<file path="src/rtl/hex_msg_sequencer_pkg.sv">
// Shared character codes, FSM state encoding and square-to-code mapping for
// the six-digit chess status display and its seven-segment drivers.
package hex_msg_sequencer_pkg;

  localparam logic [4:0] CODE_1   = 5'd0;
  localparam logic [4:0] CODE_2   = 5'd1;
  localparam logic [4:0] CODE_3   = 5'd2;
  localparam logic [4:0] CODE_4   = 5'd3;
  localparam logic [4:0] CODE_5   = 5'd4;
  localparam logic [4:0] CODE_6   = 5'd5;
  localparam logic [4:0] CODE_7   = 5'd6;
  localparam logic [4:0] CODE_8   = 5'd7;
  localparam logic [4:0] CODE_A   = 5'd8;
  localparam logic [4:0] CODE_B   = 5'd9;
  localparam logic [4:0] CODE_C   = 5'd10;
  localparam logic [4:0] CODE_D   = 5'd11;
  localparam logic [4:0] CODE_E   = 5'd12;
  localparam logic [4:0] CODE_F   = 5'd13;
  localparam logic [4:0] CODE_G   = 5'd14;
  localparam logic [4:0] CODE_H   = 5'd15;
  localparam logic [4:0] CODE_I   = 5'd16;
  localparam logic [4:0] CODE_L   = 5'd17;
  localparam logic [4:0] CODE_P   = 5'd18;
  localparam logic [4:0] CODE_OFF = 5'd31;

  typedef enum logic [1:0] {
    ST_IDLE    = 2'd0,
    ST_MOVE    = 2'd1,
    ST_ILLEGAL = 2'd2
  } state_t;

  function automatic logic [4:0] rank_code(input logic [2:0] rank);
    return {2'b00, rank};
  endfunction

  function automatic logic [4:0] file_code(input logic [2:0] file);
    return CODE_A + {2'b00, file};
  endfunction

endpackage

</file>
<file path="src/rtl/hex_blink_gen.sv">
// Free-running blink generator: phase flips every BLINK_HALF cycles; output
// high means blinking digits are currently blanked.
module hex_blink_gen
  import hex_msg_sequencer_pkg::*;
#(
  parameter int BLINK_HALF = 25_000_000
) (
  input  logic clk,
  input  logic reset,
  output logic blank
);

  localparam int CNT_W = $clog2(BLINK_HALF);

  logic [CNT_W-1:0] cnt_reg;
  logic             phase_reg;

  always_ff @(posedge clk) begin
    if (reset) begin
      cnt_reg   <= '0;
      phase_reg <= 1'b0;
    end else if (cnt_reg == CNT_W'(BLINK_HALF - 1)) begin
      cnt_reg   <= '0;
      phase_reg <= ~phase_reg;
    end else begin
      cnt_reg <= cnt_reg + 1'b1;
    end
  end

  assign blank = phase_reg;

endmodule

</file>
<file path="src/rtl/hex_msg_sequencer.sv">
// Six-digit status/message sequencer for the chess board display.
// Define HEXMSG_BLINK_EN to enable cursor/banner blinking; otherwise all steady.
module hex_msg_sequencer
  import hex_msg_sequencer_pkg::*;
#(
  parameter int BLINK_HALF  = 25_000_000,
  parameter int HOLD_CYCLES = 100_000_000
) (
  input  logic       clk,
  input  logic       reset,
  input  logic       turn,
  input  logic [2:0] cur_file,
  input  logic [2:0] cur_rank,
  input  logic       sel_valid,
  input  logic [2:0] sel_file,
  input  logic [2:0] sel_rank,
  input  logic       move_strobe,
  input  logic [2:0] from_file,
  input  logic [2:0] from_rank,
  input  logic [2:0] to_file,
  input  logic [2:0] to_rank,
  input  logic       illegal_strobe,
  output logic [4:0] dig5,
  output logic [4:0] dig4,
  output logic [4:0] dig3,
  output logic [4:0] dig2,
  output logic [4:0] dig1,
  output logic [4:0] dig0
);

  localparam int HOLD_W = $clog2(HOLD_CYCLES);

  state_t            state_reg, state_next;
  logic [HOLD_W-1:0] hold_reg, hold_next;
  logic [11:0]       move_reg, move_next;
  logic [5:0][4:0]   dig_reg, dig_next;
  logic              blank;

`ifdef HEXMSG_BLINK_EN
  hex_blink_gen #(
    .BLINK_HALF(BLINK_HALF)
  ) u_blink (
    .clk   (clk),
    .reset (reset),
    .blank (blank)
  );
`else
  assign blank = 1'b0;
`endif

  always_comb begin
    state_next = state_reg;
    hold_next  = hold_reg;
    move_next  = move_reg;
    if (illegal_strobe) begin
      state_next = ST_ILLEGAL;
      hold_next  = '0;
    end else if (move_strobe) begin
      state_next = ST_MOVE;
      hold_next  = '0;
      move_next  = {from_file, from_rank, to_file, to_rank};
    end else if (state_reg != ST_IDLE) begin
      if (hold_reg == HOLD_W'(HOLD_CYCLES - 1)) begin
        state_next = ST_IDLE;
        hold_next  = '0;
      end else begin
        hold_next = hold_reg + 1'b1;
      end
    end
  end

  // Digits are built from the upcoming state so a strobe shows on the next cycle.
  always_comb begin
    dig_next = {6{CODE_OFF}};
    case (state_next)
      ST_MOVE: begin
        dig_next[5] = file_code(move_next[11:9]);
        dig_next[4] = rank_code(move_next[8:6]);
        dig_next[2] = file_code(move_next[5:3]);
        dig_next[1] = rank_code(move_next[2:0]);
      end
      ST_ILLEGAL: begin
        if (!blank) begin
          dig_next[5] = CODE_I;
          dig_next[4] = CODE_L;
          dig_next[3] = CODE_L;
        end
      end
      default: begin
        dig_next[5] = CODE_P;
        dig_next[4] = turn ? CODE_2 : CODE_1;
        if (!blank) begin
          dig_next[3] = file_code(cur_file);
          dig_next[2] = rank_code(cur_rank);
        end
        if (sel_valid) begin
          dig_next[1] = file_code(sel_file);
          dig_next[0] = rank_code(sel_rank);
        end
      end
    endcase
  end

  always_ff @(posedge clk) begin
    if (reset) begin
      state_reg <= ST_IDLE;
      hold_reg  <= '0;
      move_reg  <= '0;
      dig_reg   <= {6{CODE_OFF}};
    end else begin
      state_reg <= state_next;
      hold_reg  <= hold_next;
      move_reg  <= move_next;
      dig_reg   <= dig_next;
    end
  end

  assign dig5 = dig_reg[5];
  assign dig4 = dig_reg[4];
  assign dig3 = dig_reg[3];
  assign dig2 = dig_reg[2];
  assign dig1 = dig_reg[1];
  assign dig0 = dig_reg[0];

endmodule

</file>
<file path="config.mk">
export PLATFORM = ihp-sg13g2
export DESIGN_NAME = hex_msg_sequencer
export DESIGN_NICKNAME = d
export VERILOG_FILES = /design/src/rtl/hex_msg_sequencer_pkg.sv /design/src/rtl/hex_blink_gen.sv /design/src/rtl/hex_msg_sequencer.sv
export SDC_FILE = /design/constraint.sdc
export NUM_CORES = 1
export LEC_CHECK = 0
export ABC_AREA = 1
export BUFFER_PORTS_ARGS = -buffer_cell sg13g2_buf_2
export CAP_MARGIN = 5
export CORE_MARGIN = 20
export CORE_UTILIZATION = 30
export DETAILED_ROUTE_END_ITERATION = 10
export GPL_TIMING_DRIVEN = 0
export PLACE_DENSITY_LB_ADDON = 0.12
export SYNTH_ARGS = -nofsm -noshare
export SYNTH_HDL_FRONTEND = slang
export SYNTH_SLANG_ARGS = --single-unit
</file>
<file path="constraint.sdc">
create_clock -name clk -period 3 [get_ports clk]
set_input_delay 0.3 -clock clk [delete_from_list [all_inputs] [get_ports clk]]
set_output_delay 0.3 -clock clk [all_outputs]
set_load 0.01 [all_outputs]
</file>
==> flow_summary_export.csv <==
group,metric,value,unit
cts,cts_tree,"built",
die,tapCellCount,0,
pwr,switchingPower,336,uW
cts,cts-resized-gates,0,
cells_and_area,seqCellArea,0.00328,mm2
placed_design,dp.final_hpwl,8030,um
detailed_routing,route.antenna.remaining_nets,0,
timing,final_max_slew_viol_count,0,
placed_design,gp_routability_congestion,0.517,
cells_and_area,layout_common_cells,"sg13g2_dfrbpq_1 (67), sg13g2_tiehi (67), sg13g2_buf_2 (59)",
die,boundaryPins,60,
pwr,power_switching_share,16.7,%
pwr,p_seq_share,60.7,%
die,floorplan.rows,34,
detailed_routing,wl_metal2,5740,um
pwr,leakagePower,0.663,uW
detailed_routing,avgViaCountPerCell,4.84,
cts,clk_transition_reported_paths,0.03,ns
pwr,vdd_ir_drop_max,4100,uV
timing,final.setup_skew,0.00603,ns
detailed_routing,post-route-drc-count,0,
pwr,pwr_density_cell,287,mW/mm2
die,die-area,0.0306,mm2
timing,timing.final.crit_period,1.68,ns
setup_path,required,3.21,ns
setup_path,critPathMaxFanout,8,
setup_path,slowest_delay,0.20,ns
yosys,synth.yosys.seq_area_share,60.2,%
detailed_routing,drt-pass1-iter-count,4,
timing,achievable-frequency,594,MHz
cells_and_area,area_growth,28.3,%
pwr,cell_internal_pwr,1670,uW
timing,final-setup-viol-count,0,
setup_path,worst-endpoint-arrival,1.89,ns
grt,grt_pass1_wl,16300,um
detailed_routing,route.metal3.wl,4530,um
pwr,power.share.combinational,5.3,%
grt,grt_antenna_before_repair,0,
setup_path,worst_path_most_repeated_cell,"sg13g2_nand2_2",
pwr,p_clk_share,34.0,%
yosys,synth_cell_types,26,
setup_path,worst_path_max_delay_cell,"sg13g2_dfrbpq_1",
detailed_routing,routed_wirelength,10300,um
cells_and_area,fillCellCount,1125,
cells_and_area,final_nets,507,
cts,post-cts-setup-buffers,0,
grt,grt_pass1_vias,2588,
yosys,synthCells,324,
cts,cts_num_sinks,67,
setup_path,worst_path_dominant_cell_family,"simple AND/OR/NAND/NOR gates",
grt,grt.overflow.total,0,
cells_and_area,multiInputGateArea,0.00187,mm2
cts,clk_path_buf_depth,2,
timing,final.period_utilization,56.2,%
yosys,postSynthRegisterBits,67,
die,chipWidth,175,um
cts,numCtsBuffers,17,
yosys,post_syn_area,0.00546,mm2
cells_and_area,largest_register_ff_count,27,
grt,grt_start_max_net_pins,17,
run_status,violated_checks,"max-fanout violations",
timing,max_fanout_violation_count,1,
cells_and_area,drive_above_1_share,19.7,%
die,effective_utilization_at_floorplan,31.6,%
setup_path,timing.critical_path.buf_inv,3,
yosys,ys.warnings.count,1,
worst_hold_path,hold_path.class,"primary input to flip-flop",
timing,worst_slew_margin_rel,80.5,%
setup_path,crit_path_cell_trace,"nand2_1 -> nor2_2 -> nand2_2 -> nor2_2 -> nand2_2 -> nand2_1 -> nand2_2 -> nand2_2 -> buf_1 -> buf_4 -> buf_1 -> nand3b_1",
detailed_routing,drt_iter0_drc,136,
setup_path,critical_path.startpoint_type,"flip-flop",
grt,track_usage,4.87,%
yosys,avgSynthCellArea,16.8,um2
detailed_routing,via_count,2364,
timing,tns,0,ns
timing,unrepaired_setup_endpoints_after_global_routing,"no",
die,die_h,175,um
cts,worst_skew_pair.late_latency,0.33,ns
detailed_routing,detail_route.wl_per_cell,21.1,um
detailed_routing,metal4_length,13,um
die,core_region_area,0.0173,mm2
run_status,status,"complete, but fails checks",
setup_path,critical_path.endpoint_type,"flip-flop",
cells_and_area,num_antenna_cells,0,
cts,htree_levels,4,
timing,timing.final.hold_violations,0,
cts,post_cts_hold_buffer_count,0,
timing,worstMarginPinSlew,0.489,ns
cts,clock_tree.root_cell,"sg13g2_buf_4",
placed_design,port_buffers,59,
pwr,power,2010,uW
setup_path,setup.worst_path.class,"flip-flop to flip-flop",
job,cap_violations,0,
## through the flow
stage | hold slack, ns | setup WS [ns] | area (um2) | utilization [%] | std cells
2_1_floorplan | 0.271 | 1.85 | 5930 | - | 390
3_3_place_gp | 0.285 | 1.18 | 6470 | 37.5 | 449
3_5_place_dp | 0.287 | 1.15 | 6540 | 37.8 | 458
4_1_cts | 0.119 | 1.28 | 7000 | 40.5 | 488
5_1_grt | 0.0943 | 1.12 | 7000 | 40.5 | 488
6_report | 0.113 | 1.32 | 7000 | 40.5 | 488
## power by group through the flow
stage	clock network [uW]	logic (uW)	registers, uW
6_report	682	106	1220
5_1_grt	744	120	1220
4_1_cts	703	108	1220
3_5_place_dp	0	107	1230
3_3_place_gp	0	103	1230
2_1_floorplan	0	52.2	1230
## layer usage
metal | share of wire (%) | global-route usage (%)
Metal5 | 0 | 0
Metal4 | 0.13 | 0
Metal3 | 44 | 7.77
Metal2 | 56 | 12.2
## cell usage after synthesis
cell type	count	area, um2
sg13g2_nand2_2	5	54.4
sg13g2_inv_1	38	207
sg13g2_mux2_1	7	127
sg13g2_a21oi_2	1	14.5
sg13g2_dfrbpq_1	67	3280
sg13g2_buf_4	1	14.5
sg13g2_nor2_2	6	65.3
sg13g2_nor2b_2	1	12.7
sg13g2_buf_1	9	65.3
sg13g2_tiehi	1	7.26
sg13g2_nand3b_1	1	12.7
sg13g2_nand2_1	40	290
sg13g2_nand2b_1	3	27.2
sg13g2_inv_2	2	14.5
sg13g2_nor3_2	4	65.3
sg13g2_nor2b_1	11	99.8
sg13g2_nor2_1	44	319
sg13g2_nor4_1	2	21.8
sg13g2_nand3_1	14	127
sg13g2_xor2_1	1	14.5
sg13g2_nor3_1	21	191
sg13g2_and2_1	9	81.6
sg13g2_o21ai_1	10	90.7
sg13g2_and3_1	1	12.7
sg13g2_nand4_1	6	65.3
sg13g2_a21oi_1	19	172
## path summary, 6_finish.rpt
kind / start / endpoint / slack [ns] / cells past startpoint
setup / recovery: hold_reg[2]$_SDFFE_PP0P_ / dig3[0]$_SDFF_PP1_ / 1.32 / 12
setup reg to reg: hold_reg[2]$_SDFFE_PP0P_ / dig3[0]$_SDFF_PP1_ / 1.32 / 12
hold reg to reg: hold_reg[21]$_SDFFE_PP0P_ / hold_reg[21]$_SDFFE_PP0P_ / 0.30 / 2
hold / removal: reset / dig4[3]$_SDFF_PP1_ / 0.11 / 1
## final cells by class
class	count	share of cell area (%)
Clock inverter	13	1.01
Clock buffer	17	5.60
Tie cell	67	6.95
Buffer	10	1.14
Timing Repair Buffer	68	8.58
Inverter	40	3.16
Sequential cell	67	46.9
Multi-Input combinational cell	206	26.7
## cell families after synthesis
group,count (synthesis),share of synthesized area (%)
and+or+nand+nor,168,26.5
AOI/OAI and AO/OA,30,5.09
muxes,7,2.33
xor gates and xnor gates,1,0.266
buffers and inverters,50,5.52
other,1,0.133
DFF,67,60.2
Power figures use the tool's default switching activity.
